<file path="src/rtl/glb_axi_slave.sv">
// glb_axi_slave: AXI4 slave terminating DMA bursts as single-word GLB SRAM accesses, one burst at a time.
// W beat -> GLB write next cycle, B two cycles after last W; AR -> first R at +3, then 3 cycles/beat.
// B and R are held until ready. Define GLB_AXI_SLV_ERR_EN for DECERR/SLVERR responses.
module glb_axi_slave #(
  parameter int                    ID_WIDTH   = 4,
  parameter int                    ADDR_WIDTH = 32,
  parameter int                    DATA_WIDTH = 32,
  parameter int                    LEN_WIDTH  = 8,
  parameter logic [ADDR_WIDTH-1:0] GLB_BASE   = '0,
  parameter int                    GLB_BYTES  = 65536
) (
  input  logic                    clk,
  input  logic                    rst,
  input  logic [ID_WIDTH-1:0]     awid_s_i,
  input  logic [ADDR_WIDTH-1:0]   awaddr_s_i,
  input  logic [LEN_WIDTH-1:0]    awlen_s_i,
  input  logic [2:0]              awsize_s_i,
  input  logic [1:0]              awburst_s_i,
  input  logic                    awvalid_s_i,
  output logic                    awready_s_o,
  input  logic [DATA_WIDTH-1:0]   wdata_s_i,
  input  logic [DATA_WIDTH/8-1:0] wstrb_s_i,
  input  logic                    wlast_s_i,
  input  logic                    wvalid_s_i,
  output logic                    wready_s_o,
  output logic [ID_WIDTH-1:0]     bid_s_o,
  output logic [1:0]              bresp_s_o,
  output logic                    bvalid_s_o,
  input  logic                    bready_s_i,
  input  logic [ID_WIDTH-1:0]     arid_s_i,
  input  logic [ADDR_WIDTH-1:0]   araddr_s_i,
  input  logic [LEN_WIDTH-1:0]    arlen_s_i,
  input  logic [2:0]              arsize_s_i,
  input  logic [1:0]              arburst_s_i,
  input  logic                    arvalid_s_i,
  output logic                    arready_s_o,
  output logic [ID_WIDTH-1:0]     rid_s_o,
  output logic [DATA_WIDTH-1:0]   rdata_s_o,
  output logic [1:0]              rresp_s_o,
  output logic                    rlast_s_o,
  output logic                    rvalid_s_o,
  input  logic                    rready_s_i,
  output logic                    glb_en_o,
  output logic [ADDR_WIDTH-1:0]   glb_addr_o,
  output logic [DATA_WIDTH-1:0]   glb_write_data_o,
  output logic [DATA_WIDTH/8-1:0] glb_web_o,
  input  logic [DATA_WIDTH-1:0]   glb_read_data_i
);
  localparam logic [ADDR_WIDTH-1:0] LOC_MASK = ADDR_WIDTH'(GLB_BYTES - 1) & ~ADDR_WIDTH'(3);

  typedef enum logic [2:0] {IDLE, WR_DATA, WR_RESP, RD_REQ, RD_CAP, RD_DATA} state_t;
  state_t state_q, state_d;

  logic [ADDR_WIDTH-1:0] addr_q, addr_nxt, aw_off, ar_off;
  logic [LEN_WIDTH-1:0]  len_q, beat_q;
  logic [1:0]            burst_q, err_q, aw_err, ar_err, w_err;
  logic                  beat_last, aw_hs, ar_hs, w_hs, b_hs, r_hs;
  logic                  oob_cur, oob_nxt, oob_ar;

  assign awready_s_o = (state_q == IDLE) && !rst;
  assign arready_s_o = (state_q == IDLE) && !rst && !awvalid_s_i;
  assign aw_hs = awvalid_s_i && awready_s_o;
  assign ar_hs = arvalid_s_i && arready_s_o;
  assign w_hs  = (state_q == WR_DATA) && wvalid_s_i && wready_s_o;
  assign b_hs  = bvalid_s_o && bready_s_i;
  assign r_hs  = rvalid_s_o && rready_s_i;

  // Offsets are kept unmasked so an out-of-window beat is still detectable; the GLB port sees them masked.
  assign aw_off    = (awaddr_s_i - GLB_BASE) & ~ADDR_WIDTH'(3);
  assign ar_off    = (araddr_s_i - GLB_BASE) & ~ADDR_WIDTH'(3);
  assign addr_nxt  = (burst_q == 2'b00) ? addr_q : addr_q + ADDR_WIDTH'(4);
  assign beat_last = (beat_q == len_q);

  function automatic logic [1:0] worst(input logic [1:0] a, input logic [1:0] b);
    return (a > b) ? a : b;
  endfunction

`ifdef GLB_AXI_SLV_ERR_EN
  localparam logic [ADDR_WIDTH:0] SPAN = (ADDR_WIDTH+1)'(GLB_BYTES);
  assign oob_cur = ({1'b0, addr_q}   >= SPAN);
  assign oob_nxt = ({1'b0, addr_nxt} >= SPAN);
  assign oob_ar  = ({1'b0, ar_off}   >= SPAN);
  assign aw_err  = (awsize_s_i != 3'b010 || awburst_s_i == 2'b11) ? 2'b10 : 2'b00;
  assign ar_err  = (arsize_s_i != 3'b010 || arburst_s_i == 2'b11) ? 2'b10 : 2'b00;
  assign w_err   = oob_cur ? 2'b11 : ((wlast_s_i != beat_last) ? 2'b10 : 2'b00);
`else
  logic unused_chk;
  assign unused_chk = ^{awsize_s_i, arsize_s_i, wlast_s_i};
  assign oob_cur = 1'b0;
  assign oob_nxt = 1'b0;
  assign oob_ar  = 1'b0;
  assign aw_err  = 2'b00;
  assign ar_err  = 2'b00;
  assign w_err   = 2'b00;
`endif

  always_ff @(posedge clk) begin
    if (rst) state_q <= IDLE;
    else     state_q <= state_d;
  end

  always_comb begin
    state_d = state_q;
    case (state_q)
      IDLE:    if (aw_hs) state_d = WR_DATA;
               else if (ar_hs) state_d = RD_REQ;
      WR_DATA: if (w_hs && beat_last) state_d = WR_RESP;
      WR_RESP: if (b_hs) state_d = IDLE;
      RD_REQ:  state_d = RD_CAP;
      RD_CAP:  state_d = RD_DATA;
      RD_DATA: if (r_hs) state_d = rlast_s_o ? IDLE : RD_REQ;
      default: state_d = IDLE;
    endcase
  end

  always_ff @(posedge clk) begin
    if (rst) begin
      addr_q           <= '0;
      len_q            <= '0;
      beat_q           <= '0;
      burst_q          <= '0;
      err_q            <= '0;
      wready_s_o       <= 1'b0;
      bvalid_s_o       <= 1'b0;
      bid_s_o          <= '0;
      bresp_s_o        <= '0;
      rvalid_s_o       <= 1'b0;
      rid_s_o          <= '0;
      rdata_s_o        <= '0;
      rresp_s_o        <= '0;
      rlast_s_o        <= 1'b0;
      glb_en_o         <= 1'b0;
      glb_addr_o       <= '0;
      glb_write_data_o <= '0;
      glb_web_o        <= '1;
    end else begin
      wready_s_o <= (state_d == WR_DATA);
      glb_en_o   <= 1'b0;
      glb_web_o  <= '1;
      case (state_q)
        IDLE: begin
          beat_q <= '0;
          if (aw_hs) begin
            addr_q  <= aw_off;
            len_q   <= awlen_s_i;
            burst_q <= awburst_s_i;
            err_q   <= aw_err;
            bid_s_o <= awid_s_i;
          end else if (ar_hs) begin
            addr_q     <= ar_off;
            len_q      <= arlen_s_i;
            burst_q    <= arburst_s_i;
            err_q      <= ar_err;
            rid_s_o    <= arid_s_i;
            glb_en_o   <= !oob_ar;
            glb_addr_o <= ar_off & LOC_MASK;
          end
        end
        WR_DATA: if (w_hs) begin
          glb_en_o         <= !oob_cur;
          glb_web_o        <= oob_cur ? '1 : ~wstrb_s_i;
          glb_write_data_o <= wdata_s_i;
          glb_addr_o       <= addr_q & LOC_MASK;
          addr_q           <= addr_nxt;
          beat_q           <= beat_q + 1'b1;
          err_q            <= worst(err_q, w_err);
          if (beat_last) bresp_s_o <= worst(err_q, w_err);
        end
        WR_RESP: bvalid_s_o <= !b_hs;
        RD_CAP: begin
          rvalid_s_o <= 1'b1;
          rdata_s_o  <= oob_cur ? '0 : glb_read_data_i;
          rresp_s_o  <= oob_cur ? 2'b11 : err_q;
          rlast_s_o  <= beat_last;
        end
        RD_DATA: if (r_hs) begin
          rvalid_s_o <= 1'b0;
          rlast_s_o  <= 1'b0;
          if (!rlast_s_o) begin
            addr_q     <= addr_nxt;
            beat_q     <= beat_q + 1'b1;
            glb_en_o   <= !oob_nxt;
            glb_addr_o <= addr_nxt & LOC_MASK;
          end
        end
        default: ;
      endcase
    end
  end
endmodule

</file>
<file path="config.mk">
export PLATFORM = asap7
export DESIGN_NAME = glb_axi_slave
export DESIGN_NICKNAME = d
export VERILOG_FILES = /design/src/rtl/glb_axi_slave.sv
export SDC_FILE = /design/constraint.sdc
export NUM_CORES = 1
export LEC_CHECK = 0
export ABC_AREA = 0
export ABC_CLOCK_PERIOD_IN_PS = 340
export BUFFER_PORTS_ARGS = -buffer_cell BUFx3_ASAP7_75t_R
export CORE_MARGIN = 1
export CORE_UTILIZATION = 46
export CORNER = TC
export CTS_CLUSTER_DIAMETER = 10
export DETAILED_ROUTE_END_ITERATION = 10
export PLACE_DENSITY = 0.78
export SYNTH_ARGS = -nofsm -noshare
export SYNTH_HDL_FRONTEND = slang
export SYNTH_SLANG_ARGS = --single-unit
</file>
<file path="constraint.sdc">
# times in ps, capacitances in fF
create_clock -name clk -period 340 [get_ports clk]
set_input_delay 102 -clock clk [delete_from_list [all_inputs] [get_ports clk]]
set_output_delay 102 -clock clk [all_outputs]
set_load 1 [all_outputs]
</file>
* Word level (Yosys, flattened, before mapping)
Index checks and enable logic that the tools add are counted.
** Cells by class
- Multiplexer cells :: 42
- Bitwise logic cells :: 4
- Reduce and logical (&&, ||, !) cells :: 29
- $lt $le $gt $ge :: 1
- Add/subtract/negate cells :: 2
- Equality and inequality tests :: 13
** Operators with widths (count)
- $mux W32 :: 11
- $pmux W32 S3 :: 2
- $mux W8 :: 5
- $add A32 B3 Y32 const B :: 1
- $pmux W8 S3 :: 1
- $pmux W3 S6 :: 1
- $mux W3 :: 5
- $mux W2 :: 7
- $ne A2 B2 Y1 const B :: 5
- $logic_and A1 B1 Y1 :: 9
- $reduce_and A3 Y1 :: 3
- $add A8 B1 Y8 const B :: 1
- $eq A8 B8 Y1 :: 1
- $reduce_and A2 Y1 :: 4
- $eq A3 B1 Y1 const B :: 2
- $eq A3 B2 Y1 const B :: 2
- $eq A3 B3 Y1 const B :: 2
- $mux W1 :: 6
- $reduce_and A6 Y1 :: 1
- $reduce_bool A2 Y1 :: 3
- $reduce_and A5 Y1 :: 1
- $not A4 Y4 :: 1
- $pmux W1 S2 :: 2
- $pmux W2 S2 :: 1
- 10 further kinds :: 14
** Word-level totals
- Input bits :: 174
- Logic and storage cells :: 110
- Flip-flop bits (word level) :: 172

* Logic depth before layout (Yosys ltp)
Gate-level depths: netlist of the first run.
- Word-level depth :: 8
- Mapped depth :: 8

* Least setup slack after synthesis of the first run
Ideal clock, no wire load.
- Path type :: input port to output port
- Start :: input rst
- End :: output awready_s_o
- Arrival time :: 239.3 ps
- Path buffers :: 3
- Required time :: 238.0 ps
- Stages :: 5
- Setup slack :: -1.3 ps
- Cell sequence :: BUFx2 INVx1 BUFx2 BUFx2 AND2x2
** Between the ends
- Cells in the longest elaborated chain, start to end :: 2
** RTL lines
- start, declared :: line 13 : input logic rst,
- $logic_not A1 Y1 :: line 60 : assign awready_s_o = (state_q == IDLE) && !rst;
- $logic_and A1 B1 Y1 :: line 60
- end, declared :: line 20 : output logic awready_s_o,
Every way passes these cells.

* Final worst setup path of the first run
- Start :: register state_q[1]
- End :: output awready_s_o
** Between the ends
- Cells in the longest elaborated chain, start to end :: 2
** RTL lines
- start, declared :: line 52 : state_t state_q, state_d;
- start signal, assigned :: line 99 : else state_q <= state_d;
- $logic_not A3 Y1 :: line 60
- $logic_and A1 B1 Y1 :: line 60
Every way passes these cells.

==> results of run 1 <==
cell type report:
type | instances | area [µm²] | share of cell area [%]
Multi-Input combinational cell | 475 | 49.5 | 38.6
Clock buffer | 19 | 4.01 | 3.13
Clock inverter | 13 | 2.13 | 1.66
Tie cell | 18 | 0.787 | 0.614
Timing Repair Buffer | 267 | 23.9 | 18.6
Inverter | 116 | 5.13 | 4.00
Sequential cell | 136 | 39.7 | 31.0
Tap cell | 108 | 3.15 | 2.46
placed cells by master (no fill, tap or decap), types with 10 or more instances in the layout:
master,n
AND2x2,19
AND3x1,27
AO21x1,37
BUFx10,17
BUFx3,258
DFFHQNx1,133
INVx1,113
NAND2x1,39
NOR2x1,13
OA211x2,114
OA21x2,13
OAI21x1,19
OR2x2,90
OR3x1,32
OR4x1,10
TIELOx1,18
XNOR2x2,10
repair_timing:
action / in CTS / in global routing
pin swaps: 2 / 2
setup buffers: 6 / 0
setup endpoints to repair: 2 / 2
gates resized for setup: 5 / 2
worst register-to-register path, stage delays in order (launching register included):
cell,delay [ps]
DFFHQNx2,69
BUFx3,31
INVx2,18
OA211x2,47
OR5x1,61
BUFx3,35
AO21x1,25
OA211x2,30
cells by family (layout without fill, tap and decap cells):
logic type / after synthesis / count (layout) / synth area share [%]
compound gates: 207 / 207 / 23.7
xor+xnor: 17 / 17 / 2.71
buf+inv: 195 / 415 / 11.6
flops: 136 / 136 / 39.4
other cells: 1 / 18 / 0.0435
simple gates: 251 / 251 / 22.5
final timing paths:
check                 end  slack (ps)  depth (start not counted)    startpoint
min          glb_web_o[0]          24                          2  wstrb_s_i[0]
min reg2reg     beat_q[6]          59                          1     beat_q[6]
max           awready_s_o           7                          3    state_q[1]
max reg2reg     addr_q[6]          16                          7    state_q[2]
flip-flops by register name, indices dropped and copies added (netlist names):
| register | count |
|---|---|
| rvalid_s_o | 1 |
| burst_q | 2 |
| beat_q | 8 |
| bresp_s_o | 2 |
| len_q | 8 |
| bid_s_o | 4 |
| wready_s_o | 1 |
| addr_q | 14 |
| glb_addr_o | 14 |
| state_q | 3 |
| rid_s_o | 4 |
| glb_web_o | 4 |
| err_q | 2 |
| glb_en_o | 1 |
| glb_write_data_o | 32 |
| rresp_s_o | 2 |
| rlast_s_o | 1 |
| bvalid_s_o | 1 |
| rdata_s_o | 32 |
metrics by stage:
| stage | hold WS, ps | power (W) | instance area (µm²) |
|---|---|---|---|
| floorplan | 57.0 | 0.000770 | 101 |
| global placement | 59.6 | 0.000842 | 121 |
| detailed placement | 59.5 | 0.000844 | 121 |
| CTS | 22.5 | 0.00133 | 128 |
| global route | 18.6 | 0.00136 | 128 |
| finish | 24.1 | 0.00133 | 128 |
power by group through the flow:
stage	Sequential [W]	Clock, W	Combinational [W]
2_1_floorplan	0.000562	0	0.000208
3_3_place_gp	0.000566	0	0.000276
3_5_place_dp	0.000566	0	0.000277
4_1_cts	0.000551	0.000494	0.000284
5_1_grt	0.000551	0.000512	0.000298
6_report	0.000550	0.000491	0.000284
metal layers:
| metal | vias to the layer above | global-route usage [%] | wire, µm |
|---|---|---|---|
| M3 | 578 | 17.6 | 994 |
| M1 | 3142 | - | - |
| M7 | - | 0 | 0 |
| M2 | 4052 | 21.2 | 815 |
| M5 | 0 | 4.22 | 150 |
| M4 | 171 | 5.34 | 324 |
| M6 | 0 | 0 | 0 |
==> impl_results.md, run 1 <==
* Top post-synthesis cells by count: 136 x DFFHQNx1, 114 x INVx1, 114 x OA211x2
* Core area at 215 µm²
* Routed wire length per instance at 1.98 µm
* Crit-path cells: AND3x4 -> AND2x4 -> BUFx6f
* Worst rel slew slack at 66.7%
* Hpwl dp at 1660 µm
* Post-Route Utilization at 59.7%
* CTS Sinks at 136
* Most instantiated library cell after synthesis: DFFHQNx1
* Sequential group share of total power at 41.5%
* Area grow syn2layout at 27.6%
* Status: finished clean
* Iteration-0 DRC Markers at 214
* H-tree depth at 4
* Syn avg cell area at 0.125 µm²
* RSZ-0062 raised after global routing: true
* Largest area contributor in the netlist: DFFHQNx1
* Setup violations, final at 0
* Post-synth top area share at 39.4%
* Post-route setup TNS at 0 ps
* Die Height at 16.8 µm
* Setup WS post-layout at 6.93 ps
* Gr usage total at 9.77%
* Post-route DRC at 0
* First drt pass iteration count at 4
* CP Max Fanout at 3
* Via density at 6.89
* FILL cells at 1,107
* Max-slew violation count at 0
* Clock slew at reported path FFs at 17 ps
* First-pass GRT wire length at 3590 µm
* # IOs at 293
* Area contributors post-synth: DFFHQNx1 39%, OA211x2 13%, OR2x2 7.8%
* Seq cells post-synth at 136
* Crit. End Element: output port
* Largest net degree at the start of global routing at 73
* DP Cell Count at 1,114
* Worst setup path class: reg2out
* FMAX at 3.00 GHz
* Crit path launch type: flip-flop
* CP max stage delay at 73 ps
* Layout Nets at 1,205
* P_leak at 134 nW
* Clock network power share at 37.0%
* Buf/Inv on CP at 1
* Clk buf depth at 2
* Crit-path slowest cell: DFFHQNx2
* Hold Path Class: in2reg
* Crit path arrival time at 231 ps
* ANT cells at 0
* Vias in the first global route at 7,400
* Post-route minimum period at 333 ps
* Num rows at 54
* Period utilization at 98.0%
* Share of cells above drive strength 1 at 54.4%
* Clk root buf: BUFx4
* Gpl congestion at 0.584
* Width of the die at 16.8 µm
* Synth cell types at 38
* Net Switching at 0.000366 W
* Final Hold Fails at 0
* Power Dens Cells at 10,300 nW/µm²
* Worst Skew at 6.34 ps
* Max IR drop VDD at 3640 µV
* Tightest Pin Transition at 107 ps
* CTS tree: built
* Worst endpoint required time at 238 ps
* Delay-heaviest family, CP: flip-flops
* Clock Latency Late Sink at 85 ps
* Max-Cap Viols at 0
* Int Pwr at 0.000959 W
* Initial Util at 46.8%
* Die ar. at 282 µm²
* Num CTS Buffers at 17
* Pre-CTS WS at 11.9 ps
* CTS Hold Bufs at 0
* IO buf count at 231
* Post-DRT Antenna Nets at 0
* Sequential-to-total area share from yosys stat at 39.4%
* Post-Synthesis Cells at 807
* Drt total wl at 2290 µm
* Sw Share at 27.6%
* Ys async rst share at 0%
* Top FF cell, synth: DFFHQNx1
* Ys Warns at 1
* DR vias at 7,943
* Final cell count without fillers at 1,152
* Grt ovf at 0
* Post-Synthesis Cell Area at 101 µm²
* Combinational power share at 21.5%
(Power assumes the default switching activity.)
==> inputs of run 2 (changes only) <==
Settings changed: CORE_UTILIZATION 46 to 40, PLACE_DENSITY 0.78 to 0.7.
==> run 2 against run 1 <==
  * Final area rose by 0.52%
  * Non-clock buffer count is 3 higher
  * Die area is 13% higher
  * Highest routed layer unchanged
==> impl_results.md, run 2 (same netlist as run 1, synthesis figures left out) <==
* Status: finished clean
* # IOs at 293 (unchanged)
* Final Hold Fails at 0 (unchanged)
* Reg2Reg Setup Slack at 8 ps (-8 ps)
* Post-route setup TNS at 0 ps (unchanged)
* ANT cells at 0 (unchanged)
* CTS tree: built
* Num rows at 58 (+7.4%)
* Max IR drop VDD at 4510 µV (+24%)
* Post-route DRC at 0 (unchanged)
* Fin Hold WS at 25.7 ps (+1.58 ps)
* Hold Path Class: in2reg
* Gpl congestion at 0.568 (-2.7%)
* Commonest non-fill, non-tap cells in the layout: 263 x BUFx3, 135 x DFFHQNx1, 114 x OA211x2
* Setup violations, final at 0 (unchanged)
* Worst Setup SP: state_q[0]
* CP dominant cell by count: BUFx3
* Layout Nets at 1,208 (+0.25%)
* Share of cells above drive strength 1 at 54.3% (-0.060 points)
* Hold path start: wstrb_s_i[3]
* Clk buf depth at 2 (unchanged)
* Post-route minimum period at 335 ps (+1.56 ps)
* Gr usage total at 8.86% (-0.91 points)
* Worst rel slew slack at 56.5% (-10 points)
* Die Height at 17.9 µm (+6.4%)
* DP Area at 121 µm² (+0.22%)
* Clk root buf: BUFx4
* H-tree depth at 4 (unchanged)
* Crit path launch type: flip-flop
* FILL cells at 1,299 (+17%)
* Width of the die at 17.9 µm (+6.4%)
* CTS Hold Bufs at 0 (unchanged)
* Worst-case hold path end point: glb_web_o[3]
* Grt ovf at 0 (unchanged)
* Hpwl dp at 1710 µm (+3.2%)
* Worst reg2reg path depth at 8 (+1)
* Sequential cell area at 39.7 µm² (about the same)
* IO buf count at 231 (unchanged)
* FMAX at 2.99 GHz (-0.47%)
* Iteration-0 DRC Markers at 190 (-11%)
* Crit-path slowest cell: DFFHQNx1
* Largest regs: glb_write_data_o x32, rdata_s_o x32
* Drt total wl at 2370 µm (+3.8%)
* Num CTS Buffers at 17 (unchanged)
* DR vias at 7,869 (-0.93%)
* Crit-path cells: BUFx3 -> NAND3x2 -> OR3x1 -> INVx1 -> BUFx3
* Worst endpoint required time at 238 ps (about the same)
* Max-Cap Viols at 0 (unchanged)
* Post-DRT Antenna Nets at 0 (unchanged)
* Area grow syn2layout at 28.2%
* Pre-CTS WS at 10.3 ps (-1.68 ps)
* Worst Skew at 5.78 ps (-0.563 ps)
* Max-slew violation count at 0 (unchanged)
* Worst setup path class: reg2out
* Vias in the first global route at 7,368 (-0.43%)
* Setup WS post-layout at 5.36 ps (-1.56 ps)
* Clock Latency Late Sink at 84 ps (about the same)
* Initial Util at 40.6% (-6.2 points)
* Period utilization at 98.4% (+0.46 points)
* P_leak at 136 nW (+1.3%)
* Commonest non-fill, non-tap cell in the layout: BUFx3
* Power Total at 0.00141 W (+6.1%)
* Reg-to-reg critical path startpoint: state_q[0]
* Routed wire length per instance at 2.04 µm (+2.8%)
* First-pass GRT wire length at 3690 µm (+2.6%)
* Hold Crit Depth at 2 (unchanged)
* Crit path arrival time at 233 ps (+2 ps)
* Largest net degree at the start of global routing at 63 (-14%)
* Multi-input logic area at 49.4 µm² (-0.12%)
* First drt pass iteration count at 3 (-1)
* Fin area at 129 µm² (+0.52%)
* CP Max Fanout at 2 (-1)
* Clock slew at reported path FFs at 16 ps (about the same)
* Power Dens Cells at 10,900 nW/µm² (+5.6%)
* RSZ-0062 raised after global routing: true
* Tightest Pin Transition at 139 ps (+32.7 ps)
* Die ar. at 319 µm² (+13%)
* Crit. End Element: output port
* Via density at 6.77 (-1.9%)
* CP max stage delay at 55 ps (-18 ps)
* Reg-to-reg endpoint: glb_addr_o[15]
* CTS Sinks at 136 (unchanged)
* Core area at 248 µm² (+15%)
-- run 2: final cells by class --
| cell class | count | area share (%) |
|---|---|---|
| repair buffers | 270 | 18.6 |
| well taps | 116 | 2.62 |
| tie cells | 18 | 0.611 |
| flip-flops and latches | 136 | 30.8 |
| clock buffers | 26 | 4.34 |
| inverters | 116 | 3.98 |
| multi-input cells | 475 | 38.3 |
| clock inverters | 6 | 0.713 |
-- run 2: how the worst max path moves through the flow --
stage	endpoint	slack, ps	cells after the start
final	arready_s_o	5	5
after global routing	arready_s_o	-4	5
after CTS	arready_s_o	2	5
after detailed placement	addr_q[9]	10	7
after global placement	addr_q[10]	13	7
after floorplan	awready_s_o	5	5
-- run 2: timing repair --
item,CTS,global route
resized for setup,3,0
pin swaps,2,2
endpoints found under the setup margin,2,2
setup buffers,5,3
-- run 2: metal layers --
layer | wire (µm) | GRT usage (%)
M2 | 900 | 19.7
M3 | 1030 | 15.7
M4 | 283 | 4.59
M5 | 158 | 3.98
M6 | 0 | 0
M7 | 0 | 0
-- run 2: metrics by stage --
stage          instances  util [%]
4_1_cts             1160      51.9
3_3_place_gp        1123      49.0
3_5_place_dp        1123      49.0
6_report            1163      52.0
5_1_grt             1163      52.0
2_1_floorplan        824         -
-- run 2: report_power, final --
| part | leakage, nW | total (W) | switching [W] | internal, W |
|---|---|---|---|---|
| registers | 30.1 | 0.000550 | 0.0000236 | 0.000526 |
| logic | 96.8 | 0.000285 | 0.000122 | 0.000163 |
| clock network | 9.36 | 0.000572 | 0.000215 | 0.000356 |
| total | 136 | 0.00141 | 0.000360 | 0.00105 |
-- run 2: worst max-delay path, delay by kind of cell, from the launching register on --
family        cells  cell delay, ps
simple gates      2              40
buf+inv           3              54
flops             1              55
==> inputs of run 3 (changes only) <==
Settings changed: ABC_CLOCK_PERIOD_IN_PS 340 to 270, CTS_CLUSTER_DIAMETER 10 to unset.
Clock period 340 ps to 270 ps, I/O delays scaled along.
==> run 3 against run 2 <==
  * The flow now finishes with violations (setup timing)
  * Final area is 8.4% higher
  * Flip-flop and latch count did not move
  * Utilization rose by 4.4 points
  * Final cell count up 6.4%
  * Worst setup slack worse by 73 ps
  * Non-clock buffer count grew 75
  * Global-route usage grew 0.15 points
  * Power increased by 28%
  * Combinational power increased by 56%
  * Sequential share of layout area fell by 2.4 points
  * Worst hold slack got worse by 21 ps
  * Sequential power rose by 25%
==> impl_results.md, run 3 (same netlist as run 1, synthesis figures left out) <==
* Post-route setup TNS at -3225 ps (-3225 ps)
* Drt total wl at 2560 µm (+7.8%)
* Power Total at 0.00180 W (+28%)
* CTS Sinks at 136 (unchanged)
* Worst endpoint required time at 189 ps (-49 ps)
* Fin Hold WS at 5.06 ps (-20.6 ps)
* Gpl congestion at 0.571 (+0.51%)
* Failing checks: setup timing
* Via density at 6.71 (-0.78%)
* H-tree depth at 4 (unchanged)
* Area grow syn2layout at 39.1%
* CP max stage delay at 54 ps (about the same)
* DP Area at 127 µm² (+4.3%)
* Worst Skew at 5.33 ps (-0.450 ps)
* Routed wire length per instance at 2.07 µm (+1.4%)
* Largest regs: glb_write_data_o x32, rdata_s_o x32
* Grt ovf at 0 (unchanged)
* Width of the die at 17.9 µm (unchanged)
* CP dominant cell by count: BUFx6f
* Worst setup path class: reg2out
* CTS tree: built
* Fin area at 140 µm² (+8.4%)
* Crit-path slowest cell: DFFHQNx1
* Period utilization at 125%
* CP Max Fanout at 4 (+2)
* Max IR drop VDD at 5390 µV (+19%)
* Hold Path Class: in2reg
* ANT cells at 0 (unchanged)
* First drt pass iteration count at 3 (unchanged)
* Tightest Pin Transition at 160 ps (+20.8 ps)
* FMAX at 2.96 GHz
* Clk buf depth at 2 (unchanged)
* FILL cells at 1,313 (+1.1%)
* Iteration-0 DRC Markers at 167 (-12%)
* Reg2Reg Setup Slack at -60 ps (-68 ps)
* Post-route minimum period at 337 ps
* Status: complete, but fails checks
* Largest net degree at the start of global routing at 81 (+29%)
* Die ar. at 319 µm² (unchanged)
* Commonest non-fill, non-tap cell in the layout: BUFx3
* Max-Cap Viols at 0 (unchanged)
* Num CTS Buffers at 17 (unchanged)
* Hpwl dp at 1780 µm (+4.0%)
* Clock slew at reported path FFs at 16 ps (about the same)
* Power Dens Cells at 12,900 nW/µm² (+18%)
* First-pass GRT wire length at 3740 µm (+1.4%)
* Final Hold Fails at 0 (unchanged)
* Crit path arrival time at 256 ps (+24 ps)
* Initial Util at 40.6% (unchanged)
* Post-DRT Antenna Nets at 0 (unchanged)
* # IOs at 293 (unchanged)
* Crit. End Element: output port
* DR vias at 8,304 (+5.5%)
* IO buf count at 231 (unchanged)
* Layout Nets at 1,283 (+6.2%)
* Setup violations, final at 106 (+106)
* Buf/Inv on CP at 4 (+1)
* Worst rel slew slack at 50.0% (-6.5 points)
* Crit-path cells: BUFx3 -> AND3x4 -> BUFx6f -> BUFx6f -> AND2x4 -> BUFx6f
* Core area at 248 µm² (unchanged)
* Commonest non-fill, non-tap cells in the layout: 296 x BUFx3, 136 x DFFHQNx1, 114 x OA211x2
* Max-slew violation count at 0 (unchanged)
* Gr usage total at 9.00% (+0.15 points)
* Setup WS post-layout at -67.3 ps (-72.7 ps)
* Delay-heaviest family, CP: buffers and inverters
* Clock Latency Late Sink at 84 ps (about the same)
* Share of cells above drive strength 1 at 59.3% (+5.0 points)
* Num rows at 58 (unchanged)
* RSZ-0062 raised after global routing: true
* Post-route DRC at 0 (unchanged)
* Vias in the first global route at 7,598 (+3.1%)
* Pre-CTS WS at -29.4 ps (-39.7 ps)
* Crit path launch type: flip-flop
* Die Height at 17.9 µm (unchanged)
* P_leak at 159 nW (+16%)
* Clk root buf: BUFx4
-- run 3: cell types whose count changed in the layout (fill, tap and decap cells not counted), moves of 8 or more --
cell,delta
BUFx3,+33
NAND2x1,-9
BUFx12f,+8
NAND2x2,+9
BUFx6f,+29
-- run 3: what timing repair did --
action                     CTS  global route
gates cloned                 3            10
pin swaps                    6            18
resized for setup           30            58
setup endpoints to repair   86           126
hold buffers                 0             1
setup buffers               12            15
hold endpoints to repair     0             1
-- run 3: through the flow --
step                      util (%)  instances
after floorplan                  -        824
after global placement        51.1       1167
after detailed placement      51.1       1167
after CTS                     54.6       1212
after global routing          56.4       1237
final                         56.4       1237
-- run 3: final timing paths --
kind	start	end	depth (start not counted)
worst max-delay path	state_q[2]	awready_s_o	6
worst max register to register	state_q[0]	glb_addr_o[14]	10
worst min register to register	beat_q[6]	beat_q[6]	1
worst min-delay path	wstrb_s_i[0]	glb_web_o[0]	2
-- run 3: cell type report --
cell class                      instances  area, µm²  area share [%]
Clock buffer                           22       4.86            3.47
Clock inverter                          9       1.09           0.782
Inverter                              116       5.22            3.73
Multi-Input combinational cell        475       51.0            36.5
Sequential cell                       136       39.7            28.4
Tap cell                              116       3.38            2.42
Tie cell                               18      0.787           0.563
Timing Repair Buffer                  345       33.8            24.2
-- run 3: routing by layer --
| metal | up-vias | global-route usage, % | wire [µm] |
|---|---|---|---|
| M4 | 183 | 4.27 | 300 |
| M2 | 4267 | 20.1 | 961 |
| M6 | 0 | 0 | 0 |
| M1 | 3297 | - | - |
| M7 | - | 0 | 0 |
| M5 | 0 | 4.08 | 175 |
| M3 | 557 | 16.2 | 1120 |
-- run 3: report_power, final --
part	switching, W	leakage, nW	internal [W]
Combinational	0.000181	120	0.000263
Clock	0.000274	8.47	0.000398
Sequential	0.0000261	30.1	0.000662
